==> config.mk <==
export PLATFORM = ihp-sg13g2
export DESIGN_NAME = bidir_bus_port
export DESIGN_NICKNAME = d
export VERILOG_FILES = /design/src/rtl/bidir_bus_port.sv
export SDC_FILE = /design/constraint.sdc
export NUM_CORES = 1
export LEC_CHECK = 0
export ABC_AREA = 1
export BUFFER_PORTS_ARGS = -buffer_cell sg13g2_buf_2
export CAP_MARGIN = 40
export CORE_MARGIN = 25
export CORE_UTILIZATION = 49
export DETAILED_ROUTE_END_ITERATION = 8
export PLACE_DENSITY_LB_ADDON = 0.05
export SETUP_SLACK_MARGIN = 0.1
export SYNTH_ARGS = -nofsm -noshare
export SYNTH_HDL_FRONTEND = slang
export SYNTH_SLANG_ARGS = --single-unit
==> constraint.sdc <==
create_clock -name clk -period 0.9 [get_ports clk]
set_input_delay 0.09 -clock clk [delete_from_list [all_inputs] [get_ports clk]]
set_output_delay 0.09 -clock clk [all_outputs]
set_load 0.03 [all_outputs]
==> src/rtl/bidir_bus_port.sv <==
// ----------------------------------------------------------------------------
// bidir_bus_port
//
// Half-duplex controller for a WIDTH-bit bank of tri-state pad buffers.
// Turns single-cycle write/read requests from a PicoBlaze port decoder into
// sequenced pad enables: a write drives the pads for DRIVE_CYCLES, then holds
// them released for TURN_CYCLES of dead time; a read samples the pads through
// a SYNC_STAGES-deep synchroniser. Requests are only taken while idle.
//
// Ports
//   clk       in   single clock, rising edge
//   reset_n   in   asynchronous active-low reset
//   wr_req    in   write request pulse (sampled only when idle)
//   wr_data   in   write value, captured with wr_req
//   wr_ack    out  one-cycle pulse in the first released cycle after a write
//   rd_req    in   read request pulse (sampled only when idle)
//   rd_data   out  last captured read value, held until the next read
//   rd_valid  out  one-cycle pulse when rd_data updates
//   busy      out  high whenever a transfer is in progress
//   wr_err    out  sticky loopback mismatch flag (0 unless feature enabled)
//   pad_i     out  to pad buffer I inputs
//   pad_t     out  to pad buffer T inputs, 1 = hi-Z, all bits identical
//   pad_o     in   from pad buffer O outputs, asynchronous to clk
//
// Optional feature
//   BIDIR_BUS_LOOPBACK_CHECK_EN : when defined, the synchronised pad value is
//   compared against the driven value on the last drive cycle; a mismatch sets
//   wr_err together with wr_ack. Only active when DRIVE_CYCLES > SYNC_STAGES.
// ----------------------------------------------------------------------------
module bidir_bus_port #(
    parameter int WIDTH        = 8,
    parameter int DRIVE_CYCLES = 2,
    parameter int TURN_CYCLES  = 2,
    parameter int SYNC_STAGES  = 2
) (
    input  logic             clk,
    input  logic             reset_n,
    input  logic             wr_req,
    input  logic [WIDTH-1:0] wr_data,
    output logic             wr_ack,
    input  logic             rd_req,
    output logic [WIDTH-1:0] rd_data,
    output logic             rd_valid,
    output logic             busy,
    output logic             wr_err,
    output logic [WIDTH-1:0] pad_i,
    output logic [WIDTH-1:0] pad_t,
    input  logic [WIDTH-1:0] pad_o
);

    typedef enum logic [1:0] {IDLE, DRIVE, TURN, SAMPLE} state_t;

    // One shared down-counter, sized for the longest phase.
    localparam int MAX_DS  = (DRIVE_CYCLES > SYNC_STAGES) ? DRIVE_CYCLES : SYNC_STAGES;
    localparam int CNT_MAX = ((MAX_DS > TURN_CYCLES) ? MAX_DS : TURN_CYCLES) - 1;
    localparam int CNT_W   = (CNT_MAX > 0) ? $clog2(CNT_MAX + 1) : 1;

    localparam logic [CNT_W-1:0] DRIVE_LOAD = CNT_W'(DRIVE_CYCLES - 1);
    localparam logic [CNT_W-1:0] TURN_LOAD  = CNT_W'((TURN_CYCLES > 0) ? TURN_CYCLES - 1 : 0);
    localparam logic [CNT_W-1:0] SYNC_LOAD  = CNT_W'(SYNC_STAGES - 1);

    state_t           state, state_next;
    logic [CNT_W-1:0] cnt, cnt_next;

    // Registered outputs; pad_t is derived from a single drive flag so every
    // bit of the enable bus switches together.
    logic             drive_q, drive_next;
    logic [WIDTH-1:0] pad_i_q, pad_i_next;
    logic             wr_ack_q, wr_ack_next;
    logic             rd_valid_q, rd_valid_next;
    logic [WIDTH-1:0] rd_data_q, rd_data_next;

    // ------------------------------------------------------------------
    // Input synchroniser on the asynchronous pad readback
    // ------------------------------------------------------------------
    logic [SYNC_STAGES-1:0][WIDTH-1:0] sync_q;
    logic [WIDTH-1:0]                  sync_o;

    // NOTE: the synchroniser chain is reset like any other state so a read
    // straight after reset cannot return stale pre-reset pad data.
    always_ff @(posedge clk or negedge reset_n) begin
        if (!reset_n) begin
            sync_q <= '0;
        end else begin
            sync_q[0] <= pad_o;
            for (int i = 1; i < SYNC_STAGES; i++) begin
                sync_q[i] <= sync_q[i-1];
            end
        end
    end

    assign sync_o = sync_q[SYNC_STAGES-1];

    // ------------------------------------------------------------------
    // State register (FSM state, counter and registered outputs)
    // ------------------------------------------------------------------
    // NOTE: all sequential state uses non-blocking assignments so every flop
    // samples the pre-edge values regardless of statement order.
    always_ff @(posedge clk or negedge reset_n) begin
        if (!reset_n) begin
            state      <= IDLE;
            cnt        <= '0;
            drive_q    <= 1'b0;
            pad_i_q    <= '0;
            wr_ack_q   <= 1'b0;
            rd_valid_q <= 1'b0;
            rd_data_q  <= '0;
        end else begin
            state      <= state_next;
            cnt        <= cnt_next;
            drive_q    <= drive_next;
            pad_i_q    <= pad_i_next;
            wr_ack_q   <= wr_ack_next;
            rd_valid_q <= rd_valid_next;
            rd_data_q  <= rd_data_next;
        end
    end

    // ------------------------------------------------------------------
    // Next-state logic
    // ------------------------------------------------------------------
    // NOTE: every signal gets a default before the case so no path leaves it
    // unassigned, which would otherwise infer a latch.
    always_comb begin
        state_next = state;
        cnt_next   = cnt;
        case (state)
            IDLE: begin
                // A simultaneous read is dropped: the write wins.
                if (wr_req) begin
                    state_next = DRIVE;
                    cnt_next   = DRIVE_LOAD;
                end else if (rd_req) begin
                    state_next = SAMPLE;
                    cnt_next   = SYNC_LOAD;
                end
            end
            DRIVE: begin
                if (cnt == '0) begin
                    if (TURN_CYCLES == 0) begin
                        state_next = IDLE;
                    end else begin
                        state_next = TURN;
                        cnt_next   = TURN_LOAD;
                    end
                end else begin
                    cnt_next = cnt - CNT_W'(1);
                end
            end
            TURN, SAMPLE: begin
                if (cnt == '0) begin
                    state_next = IDLE;
                end else begin
                    cnt_next = cnt - CNT_W'(1);
                end
            end
            default: state_next = IDLE;
        endcase
    end

    // ------------------------------------------------------------------
    // Output logic: next values of the registered outputs
    // ------------------------------------------------------------------
    always_comb begin
        drive_next    = drive_q;
        pad_i_next    = pad_i_q;
        wr_ack_next   = 1'b0;
        rd_valid_next = 1'b0;
        rd_data_next  = rd_data_q;
        case (state)
            IDLE: begin
                if (wr_req) begin
                    pad_i_next = wr_data;
                    drive_next = 1'b1;
                end
            end
            DRIVE: begin
                if (cnt == '0) begin
                    drive_next  = 1'b0;
                    wr_ack_next = 1'b1;
                end
            end
            SAMPLE: begin
                if (cnt == '0) begin
                    rd_data_next  = sync_o;
                    rd_valid_next = 1'b1;
                end
            end
            default: ;
        endcase
    end

`ifdef BIDIR_BUS_LOOPBACK_CHECK_EN
    // The readback only reflects the driven value once the synchroniser has
    // filled with post-drive samples, so shorter drives skip the compare.
    localparam bit LOOPBACK_OK = (DRIVE_CYCLES > SYNC_STAGES);

    logic wr_err_q;

    always_ff @(posedge clk or negedge reset_n) begin
        if (!reset_n) begin
            wr_err_q <= 1'b0;
        end else if (state == IDLE && wr_req) begin
            wr_err_q <= 1'b0;
        end else if (LOOPBACK_OK && state == DRIVE && cnt == '0 && sync_o != pad_i_q) begin
            wr_err_q <= 1'b1;
        end
    end

    assign wr_err = wr_err_q;
`else
    assign wr_err = 1'b0;
`endif

    assign pad_t    = {WIDTH{~drive_q}};
    assign pad_i    = pad_i_q;
    assign wr_ack   = wr_ack_q;
    assign rd_valid = rd_valid_q;
    assign rd_data  = rd_data_q;
    assign busy     = (state != IDLE);

endmodule
Word level (Yosys, flattened, before mapping)
Index checks and enable logic that the tools add are counted.
{ "classes": {"n_reduce_logical": 8, "addsub": 1, "eq_ne": 7, "muxes": 16, "n_bitwise": 2} }
{ "ops": {"columns": ["op", "n"], "rows": [
  ["1-bit two-way mux", 9],
  ["2-bit two-way mux", 4],
  ["2-bit != test, second input constant", 3],
  ["2-bit one-hot mux with 3 select lines", 1],
  ["3-bit AND reduction", 2],
  ["2-bit == test, second input constant", 2],
  ["2-bit AND reduction", 2],
  ["2-bit nonzero test", 2],
  ["3-bit != test, second input constant", 1],
  ["1-bit one-hot mux with 3 select lines", 1],
  ["2-bit by 1-bit == test with 1-bit output, second input constant", 1],
  ["2-bit logical NOT", 1],
  ["1-bit NOT", 2],
  ["1-bit one-hot mux with 2 select lines", 1],
  ["2-bit OR reduction", 1],
  ["1-bit subtractor, second input constant", 1]
]} }
{ "word_totals": {"ff_bits": 38} }

Logic depth before layout (Yosys ltp)
Gate-level depths: netlist (run 1).
{ "depth": {"depth_word": 4, "ltp_mapped": 6, "mapped_depth_nobuf": 6} }

Worst setup path before layout (run 1)
No wires, ideal clock.
{ "synth_path": {"path_kind": "reg2reg", "startpoint": "reg state[1]", "endpoint": "reg state[1]", "period_less_slack_ps": 751, "path_slack_ps": 149, "n_path_buf": 0, "setup_ps": 119, "arrival_ps": 632, "stages_incl_launch_ff": 7, "required_ps": 781, "path_cell_list": "dfrbpq_1 nor2_2 inv_1 nand2_1 nand2_1 nand2_1 nand2_1"} }
{ "synth_via": {"elab_chain_len": 4} }
{ "synth_rtl": {"columns": ["element", "line_no", "rtl"], "rows": [
  ["start, declared", "62", "state_t state, state_next;"],
  ["start signal, assigned", "109", "state <= state_next;"],
  ["2-bit == test", "127", "case (state)"],
  ["2-bit OR reduction", "127", null],
  ["2-bit != test (no source line)", null, null],
  ["3-bit AND reduction (no source line)", null, null]
]} }
Several ways; a longest one is shown, not always the timed one.
A chain may end at the register's enable or synchronous reset.

Worst setup path in the final report (run 1)
{ "layout_path": {"startpoint": "reg state[0]", "endpoint": "out busy"} }
{ "layout_via": {"elab_chain_len": 1} }
{ "layout_rtl": {"columns": ["element", "line_no", "rtl"], "rows": [
  ["2-bit nonzero test", "220", "assign busy = (state != IDLE);"],
  ["end, declared", "44", "output logic busy,"]
]} }
No other way between the ends.

==> results of run 1 <==
==> worst min path at each step <==
| stage | start | endpoint | cells past startpoint |
|---|---|---|---|
| floorplan | pad_o[0] | sync_q[0] | 0 |
| global placement | pad_o[1] | sync_q[1] | 1 |
| global route | wr_data[7] | pad_i[7] | 3 |
| detailed placement | pad_o[7] | sync_q[7] | 1 |
| finish | wr_data[1] | pad_i[1] | 3 |
| CTS | wr_data[3] | pad_i[3] | 3 |
==> area by class of cell <==
| type | instances | share of cell area [%] |
|---|---|---|
| clock buffers | 9 | 4.004 |
| repair buffers | 69 | 22.53 |
| flip-flops and latches | 38 | 57.23 |
| multi-input cells | 42 | 13.13 |
| clock inverters | 2 | 0.3337 |
| inverters | 15 | 2.558 |
| tie cells | 1 | 0.2225 |
==> logic make-up after synthesis <==
| group | after synthesis |
|---|---|
| other | 1 |
| buffers and inverters | 25 |
| muxes | 8 |
| and+or+nand+nor | 23 |
| DFF | 38 |
| AOI/OAI and AO/OA | 11 |
==> state kept, by name, indices dropped and copies added, names as in the netlist <==
register,count
sync_o,8
rd_data,8
pad_i,8
state,2
cnt,1
rd_valid,1
drive_q,1
sync_q,8
wr_ack,1
==> through the flow <==
step	util (%)	hold slack (ns)
floorplan	-	0.1222
global placement	60.08	0.1809
detailed placement	60.08	0.1811
CTS	66.67	0.03594
global route	68.42	0.02702
finish	68.42	0.04327
==> metal layers <==
metal / track usage [%] / share of wire [%] / vias up
Metal1: - / - / 496
Metal2: 12.29 / 60 / 340
Metal3: 6.186 / 39 / 6
Metal4: 0 / 0.72 / 0
Metal5: 0 / 0 / -
==> synth_stat cells <==
cell type / n / area share (%)
nor2_2: 1 / 0.44
buf_8: 1 / 0.96
inv_1: 15 / 3.3
nand2_1: 15 / 4.4
o21ai_1: 9 / 3.3
buf_1: 8 / 2.4
nor2b_1: 1 / 0.37
nand2_2: 1 / 0.44
mux2_1: 8 / 5.9
nor2_1: 1 / 0.29
a21oi_1: 2 / 0.73
dfrbpq_1: 38 / 75
tielo: 1 / 0.29
nor3_1: 1 / 0.37
buf_2: 1 / 0.37
nand3_1: 3 / 1.1
==> critical path, stage by stage (launching register included) <==
cell and delay [ns]:
dfrbpq_2 0.20, nor2_2 0.11, inv_2 0.05, buf_4 0.09
==> power groups by stage <==
stage / clock network [uW] / registers, uW / logic, uW
2_1_floorplan: 0 / 3450 / 704
3_3_place_gp: 0 / 3120 / 1560
3_5_place_dp: 0 / 3140 / 1590
4_1_cts: 744 / 3120 / 1690
5_1_grt: 807 / 3160 / 1930
6_report: 725 / 3110 / 1770
==> repair_timing <==
action                     4_1_cts  5_1_grt
setup endpoints to repair       14       26
hold endpoints to repair         8        0
hold buffers                     8        0
pin swaps                        0        4
setup buffers                    0        6
resized for setup                9       10
==> impl_metrics.tcl, run 1 <==
set metrics [dict create \
    drt_pass1_iterations 4 \
    drt-total-wl_mm 4.277 \
    final_cells 176 \
    synthMuxAreaShare_pct 5.878 \
    final_cell_mix "buf_2, dfrbpq_1, buf_4" \
    yosys.area_share.simple_pct 7.421 \
    pwr-share-comb_pct 31.5 \
    end_kind "primary output" \
    fin_setup_tns_ns 0 \
    place_inst 151 \
    critPathCapture "busy" \
    grt_pass1_vias 893 \
    synth_cells 106 \
    r2r_slack_ns 0.14 \
    postLayoutSetupSlackWorst_ns 0.1339 \
    reg2regPathDepth 5 \
    register_area_mm2 0.001867 \
    ios 48 \
    htreeDepth 3 \
    antenna_cells 0 \
    max-vdd-ir-drop_uv 17270 \
    seqPwrFrac_pct 55.5 \
    cts_tree "built" \
    grt_use_total_pct 4.431 \
    worstPathRequired_ns 0.81 \
    p_int_uw 4072 \
    synth_cell_types 16 \
    design_area_mm2 0.003262 \
    die_area_mm2 0.01464 \
    start_util_pct 51.79 \
    syn_nets 126 \
    grt_max_degree 9 \
    p_sw_share_pct 27.39 \
    worstSetupStartpoint "state[0]" \
    globalRoute.totalOverflow 0 \
    tightest_slew_ns 0.2291 \
    p_clk_share_pct 12.9 \
    wirelength_metal2_mm 2.585 \
    synth.cell_area_mm2 0.002469 \
    routabilityCongestion 0.4999 \
    p_leak_uw 0.1194 \
    ys_ff_latch 38 \
    fmaxAchievable_mhz 1305 \
    synth_comb_area_leader "simple AND/OR/NAND/NOR gates" \
    antenna_found_initial 0 \
    cp_max_fo 4 \
    grt_pass1_wl_mm 6.336 \
    yosysSeqAreaShare_pct 75.39 \
    syn_to_final_growth_pct 32.11 \
    num_vias 842 \
    slew_violations 0 \
    crit_type "reg2out" \
    start_kind "flip-flop" \
    antenna_left 0 \
    setup_viol 0 \
    num-fill-cells 213 \
    status "finished, final reports clean" \
    core-area_mm2 0.004768 \
    drv_fanout 0 \
    fin_crit_sh_pct 85.12 \
    std_cell_rows 18 \
    period_minus_slack_ns 0.7661 \
    portBuffers 46 \
    cts_buffer_depth 2 \
    nNetsFinal 196 \
    die_x_um 121.0 \
    p_total_uw 5608 \
    n_tap_cell 0 \
    hp-class "in2reg" \
    rr_endpoint "state[1]" \
    p_switching_uw 1536 \
    routed_via_density 4.784 \
    wl_metal3_mm 1.660 \
    pre_cts_slack_ns 0.08678 \
    slew_headroom_pct 90.86 \
    clk_latency_ns 0.22 \
    dp_hpwl_mm 3.292 \
    syn_area_per_cell_um2 23.30 \
    cts_sinks 38 \
    arrival_ns 0.68 \
    place_area_mm2 0.002865 \
    finalHoldViolations 0 \
    rsz0062_at_grt "yes" \
    multiInputGateArea_um2 428.2 \
    yosys_warnings 1 \
    numCtsBuffers 9 \
    max_cap_viol_count 0 \
    dr.first_iter.drc_count 63 \
    skew_ns 0.003605 \
    timing.rr.start "state[0]" \
    wl_per_cell_um 24.30 \
    synth_compound_area_share_pct 4.041 \
    drive_gt1_share_pct 37.50 \
    route.detailed.drc 0 \
    synthXorXnorAreaFrac_pct 0 \
    dieHeight_um 121.0 \
    final_common_cell "buf_2" \
    p_per_area_mw_per_mm2 1719 \
    route.metal4.wl_um 31 \
    clkTransAtPathRegs_ns 0.04 \
    cts-root-buf "buf_4" \
]
No activity file was read; power rests on OpenSTA's default activity.
==> inputs of run 2 (changes only) <==
==> constraint.sdc (replaced) <==
create_clock -name clk -period 0.8 [get_ports clk]
set_input_delay 0.08 -clock clk [delete_from_list [all_inputs] [get_ports clk]]
set_output_delay 0.08 -clock clk [all_outputs]
set_load 0.03 [all_outputs]
==> run 2 against run 1 <==
The run now ends with negative setup slack unresolved. Non-clock buffer count grew 10. Sequential power is 13% higher. Core utilization up 9.0 points. Total power increased by 30%. Critical path depth is 2 higher. Sequential share of layout area fell by 6.7 points.
==> impl_metrics.tcl, run 2 (synthesis gave the netlist of run 1 again) <==
set metrics [dict create \
    status "complete, but fails checks" \
    failed_checks "negative setup slack" \
    ios 48 \
    p_switching_uw 1990 \
    fin_crit_sh_pct 101.2 \
    grt_max_degree 9 \
    setup_viol 4 \
    p_sw_share_pct 27.27 \
    routabilityCongestion 0.4841 \
    grt_pass1_wl_mm 7.056 \
    start_util_pct 51.79 \
    cpMostUsedCell "nand3_1" \
    cts_buffer_depth 2 \
    crit_type "reg2reg" \
    drt-total-wl_mm 4.993 \
    grt_use_total_pct 4.774 \
    cts-root-buf "buf_4" \
    drv_fanout 0 \
    finalHoldViolations 0 \
    num-fill-cells 175 \
    fin_setup_tns_ns -0.02615 \
    route.detailed.drc 0 \
    die_area_mm2 0.01464 \
    num_vias 945 \
    period_minus_slack_ns 0.8098 \
    antenna_left 0 \
    clk_latency_ns 0.21 \
    end_kind "flip-flop" \
    dr.first_iter.drc_count 61 \
    wirelength_metal2_mm 3.171 \
    syn_to_final_growth_pct 49.52 \
    antenna_found_initial 0 \
    pwr-share-comb_pct 40.7 \
    core-area_mm2 0.004768 \
    antenna_cells 0 \
    highest_layer "Metal4" \
    crit_chain "nor2_2 > nand3_1 > buf_2 > nand3_1 > nand2_1" \
    utilization_pct 77.44 \
    max-vdd-ir-drop_uv 9055 \
    tightest_slew_ns 0.1446 \
    start_kind "flip-flop" \
    seqPwrFrac_pct 48.0 \
    cpPeakStageDelay_ns 0.20 \
    dp_hpwl_mm 3.324 \
    grt_pass1_vias 980 \
    p_int_uw 5307 \
    nNetsFinal 206 \
    wl_per_cell_um 26.84 \
    dieHeight_um 121.0 \
    routed_via_density 5.081 \
    rsz0062_at_grt "yes" \
    htreeDepth 3 \
    postLayoutSetupSlackWorst_ns -0.009769 \
    drt_pass1_iterations 4 \
    clkTransAtPathRegs_ns 0.04 \
    arrival_ns 0.91 \
    cts_tree "built" \
    slew_violations 0 \
    drive_gt1_share_pct 41.94 \
    fmaxAchievable_mhz 1235 \
    p_leak_uw 0.1073 \
    worstPathRequired_ns 0.90 \
    wl_metal3_mm 1.741 \
    max_cap_viol_count 0 \
    crit_slowest_cell "dfrbpq_2" \
    hp-class "in2reg" \
    final_common_cell "buf_2" \
    skew_ns 0.004250 \
    slew_headroom_pct 94.23 \
    die_x_um 121.0 \
    portBuffers 46 \
    numCtsBuffers 9 \
    cts_sinks 38 \
    std_cell_rows 18 \
    p_per_area_mw_per_mm2 1976 \
    n_tap_cell 0 \
    p_clk_share_pct 11.3 \
    cp_max_fo 4 \
    globalRoute.totalOverflow 0 \
    route.metal4.wl_um 80 \
    holdWs_ns 0.03273 \
    final_cell_mix "buf_2, dfrbpq_1, inv_1" \
]
## run 2: changes by cell type in the layout (fill, tap and decap cells not counted), sizes merged
cell,delta
buf,+10
## run 2: cell type report
| type | instances | area [um2] | share of cell area [%] |
|---|---|---|---|
| sequential | 38 | 1867 | 50.57 |
| clock inverter | 2 | 10.89 | 0.2948 |
| inverter | 15 | 87.09 | 2.359 |
| clock buffer | 9 | 130.6 | 3.538 |
| multi-input combinational | 42 | 435.5 | 11.79 |
| timing repair buffer | 79 | 1154 | 31.25 |
| tie | 1 | 7.258 | 0.1966 |
## run 2: repair_timing
action                                  4_1_cts  5_1_grt
gates resized for setup                      31       13
gates cloned                                  0        0
hold endpoints to repair                      8        0
hold buffers                                  8        0
endpoints found under the setup margin       27       30
pin swaps                                     5        4
setup buffers                                10        3
## run 2: worst paths after layout
kind | startpoint | end | slack (ns) | depth (start not counted)
worst max-delay path | state[0] | state[1] | -0.01 | 5
worst min-delay path | wr_data[7] | pad_i[7] | 0.03 | 3
worst max register to register | state[0] | state[1] | -0.01 | 5
worst min register to register | sync_q[2] | sync_o[2] | 0.19 | 0
max in group asynchronous | reset_n | pad_i[7] | 0.49 | 3
min in group asynchronous | reset_n | sync_o[2] | 0.16 | 2
## run 2: metrics by stage
stage | total power [uW] | instances | setup WS [ns] | area, um2
detailed placement | 5371 | 154 | -0.003879 | 2919
global route | 7623 | 186 | -0.06236 | 3692
global placement | 5319 | 154 | 0.05916 | 2919
CTS | 6909 | 183 | 0.04748 | 3529
floorplan | 4687 | 106 | 0.09429 | 2475
finish | 7297 | 186 | -0.009769 | 3692
## run 2: critical path: cells and delay by family, from the launching register on
family | cells | cell delay [ns]
simple gates | 4 | 0.38
flops | 1 | 0.20
buf+inv | 1 | 0.12
## run 2: power by group through the flow
| stage | Clock, uW | Combinational (uW) | Sequential [uW] |
|---|---|---|---|
| floorplan | 0 | 800 | 3890 |
| global placement | 0 | 1810 | 3510 |
| detailed placement | 0 | 1840 | 3530 |
| CTS | 832 | 2590 | 3490 |
| global route | 924 | 3150 | 3550 |
| finish | 821 | 2970 | 3500 |
## run 2: routing by layer
metal | track usage [%] | up-vias
Metal3 | 6.211 | 18
Metal1 | - | 519
Metal2 | 13.70 | 408
Metal5 | 0 | -
Metal4 | 0.1314 | 0
==> inputs of run 3 (changes only) <==
--- a/config.mk
+++ b/config.mk
@@ -11,7 +11,7 @@
 export CORE_MARGIN = 25
 export CORE_UTILIZATION = 49
 export DETAILED_ROUTE_END_ITERATION = 8
-export PLACE_DENSITY_LB_ADDON = 0.05
+export PLACE_DENSITY_LB_ADDON = 0.1
 export SETUP_SLACK_MARGIN = 0.1
 export SYNTH_ARGS = -nofsm -noshare
 export SYNTH_HDL_FRONTEND = slang
==> run 3 against run 2 <==
The run still ends with negative setup slack unresolved. Via count down 2.3%. Die area unchanged. Flip-flop and latch count unchanged. Worst hold slack worse by 0.0022 ns. Count of clock-buffer cells in the layout unchanged. Critical path type unchanged. Largest power group unchanged.
==> impl_metrics.tcl, run 3 (synthesis gave the netlist of run 1 again) <==
set metrics [dict create \
    status "complete, but fails checks" \
    failed_checks "negative setup slack" \
    slew_violations 0 \
    finalHoldViolations 0 \
    p_clk_share_pct 11.5 \
    syn_to_final_growth_pct 47.10 \
    final_cell_mix "buf_2, dfrbpq_1, inv_1" \
    rr_endpoint "state[1]" \
    cts_sinks 38 \
    final_common_cell "buf_2" \
    arrival_ns 0.91 \
    grt_pass1_wl_mm 7.135 \
    num-fill-cells 186 \
    antenna_found_initial 0 \
    hp-start "wr_data[0]" \
    pwr-share-comb_pct 39.7 \
    register_area_mm2 0.001867 \
    p_int_uw 5232 \
    rsz0062_at_grt "yes" \
    antenna_cells 0 \
    ios 48 \
    setup_viol 1 \
    min_to "pad_i[0]" \
    num_vias 923 \
    core-area_mm2 0.004768 \
    n_tap_cell 0 \
    dieHeight_um 121.0 \
    drt_pass1_iterations 5 \
    critical_path_buf_inv_count 1 \
    start_util_pct 51.79 \
    place_area_mm2 0.002910 \
    clkTransAtPathRegs_ns 0.04 \
    timing.rr.start "state[0]" \
    crit_family "simple AND/OR/NAND/NOR gates" \
    p_leak_uw 0.1090 \
    dp_hpwl_mm 3.346 \
    numCtsBuffers 9 \
    slew_headroom_pct 91.65 \
    p_per_area_mw_per_mm2 1968 \
    grt_max_degree 9 \
    cp_max_fo 4 \
    cts_buffer_depth 2 \
    globalRoute.totalOverflow 0 \
    wl_per_cell_um 25.96 \
    std_cell_rows 18 \
    r2r_slack_ns -0.002 \
    crit_type "reg2reg" \
    max-vdd-ir-drop_uv 13660 \
    max_cap_viol_count 0 \
    grt_pass1_vias 1029 \
    start_kind "flip-flop" \
    fin_setup_tns_ns -0.001609 \
    end_kind "flip-flop" \
    die_x_um 121.0 \
    drt-total-wl_mm 4.699 \
    p_switching_uw 1915 \
    dr.first_iter.drc_count 44 \
    p_sw_share_pct 26.79 \
    skew_ns 0.003325 \
    hp-class "in2reg" \
    drive_gt1_share_pct 41.99 \
    clk_latency_ns 0.22 \
    crit_slowest_cell "dfrbpq_2" \
    worstPathRequired_ns 0.91 \
    tightest_slew_ns 0.2094 \
    route.detailed.drc 0 \
    cts_tree "built" \
    worstSetupStartpoint "state[0]" \
    reg2regPathDepth 5 \
    whs_path_depth 3 \
    holdWs_ns 0.03051 \
    grt_use_total_pct 4.902 \
    period_minus_slack_ns 0.8016 \
    fmaxAchievable_mhz 1247 \
    die_area_mm2 0.01464 \
    fin_crit_sh_pct 100.2 \
    cpPeakStageDelay_ns 0.20 \
    htreeDepth 3 \
    routed_via_density 5.099 \
    cts-root-buf "buf_4" \
    seqPwrFrac_pct 48.8 \
    routabilityCongestion 0.4929 \
    portBuffers 46 \
    antenna_left 0 \
    nNetsFinal 201 \
    postLayoutSetupSlackWorst_ns -0.001609 \
    drv_fanout 0 \
    crit_chain "nor2_2 > nand3_1 > buf_2 > nand3_1 > nand2_1" \
    cpMostUsedCell "nand3_1" \
    multiInputGateArea_um2 435.5 \
    design_area_mm2 0.003632 \
]
-- run 3: cell types whose count changed in the layout (fill, tap and decap cells not counted) --
cell,change
nor2_2,+1
buf_8,-2
buf_1,-4
nor2_1,-1
inv_1,+1
buf_4,+1
nand2_2,-1
inv_2,-2
inv_4,+1
nand2_1,+1
-- run 3: cell type report --
class	count	area share, %
clock inverters	2	0.2997
inverters	15	2.448
tie cells	1	0.1998
repair buffers	74	30.07
flip-flops and latches	38	51.40
multi-input cells	42	11.99
clock buffers	9	3.596
-- run 3: routing by layer --
metal | vias up | track usage, % | share of wire, % | wire, um
Metal5 | - | 0 | 0.13 | 6
Metal4 | 2 | 0.3614 | 5.3 | 248
Metal3 | 26 | 6.612 | 37 | 1728
Metal2 | 391 | 13.53 | 58 | 2715
Metal1 | 504 | - | - | -
-- run 3: how the worst max path moves through the flow --
stage | endpoint | cells past startpoint
floorplan | pad_i[6] | 5
global placement | rd_data[2] | 3
detailed placement | state[1] | 5
CTS | state[1] | 5
global route | state[1] | 5
finish | state[1] | 5
-- run 3: repair_timing --
item / 4_1_cts / 5_1_grt
cloned: 0 / 0
pin swaps: 5 / 3
hold buffers: 8 / 0
hold endpoints to repair: 8 / 0
setup buffers: 5 / 3
endpoints found under the setup margin: 28 / 29
gates resized for setup: 31 / 14
-- run 3: power groups by stage --
stage	clock network [uW]	logic, uW	registers (uW)
floorplan	0	800	3890
global placement	0	1800	3510
detailed placement	0	1830	3530
CTS	849	2600	3480
global route	931	3030	3540
finish	821	2840	3490
-- run 3: per-stage QoR --
step | total power [uW] | cells | worst slack, ns | utilization [%]
after floorplan | 4687 | 106 | 0.09429 | -
after global placement | 5310 | 154 | 0.07106 | 61.04
after detailed placement | 5362 | 154 | -0.0002290 | 61.04
after CTS | 6936 | 178 | 0.01916 | 73.59
after global routing | 7500 | 181 | -0.05932 | 76.18
final | 7147 | 181 | -0.001609 | 76.18
-- run 3: worst reg2reg max path, stage by stage (launching register included) --
cell and delay (ns):
dfrbpq_2 0.20, nor2_2 0.12, nand3_1 0.15, buf_2 0.13
nand3_1 0.05, nand2_1 0.05
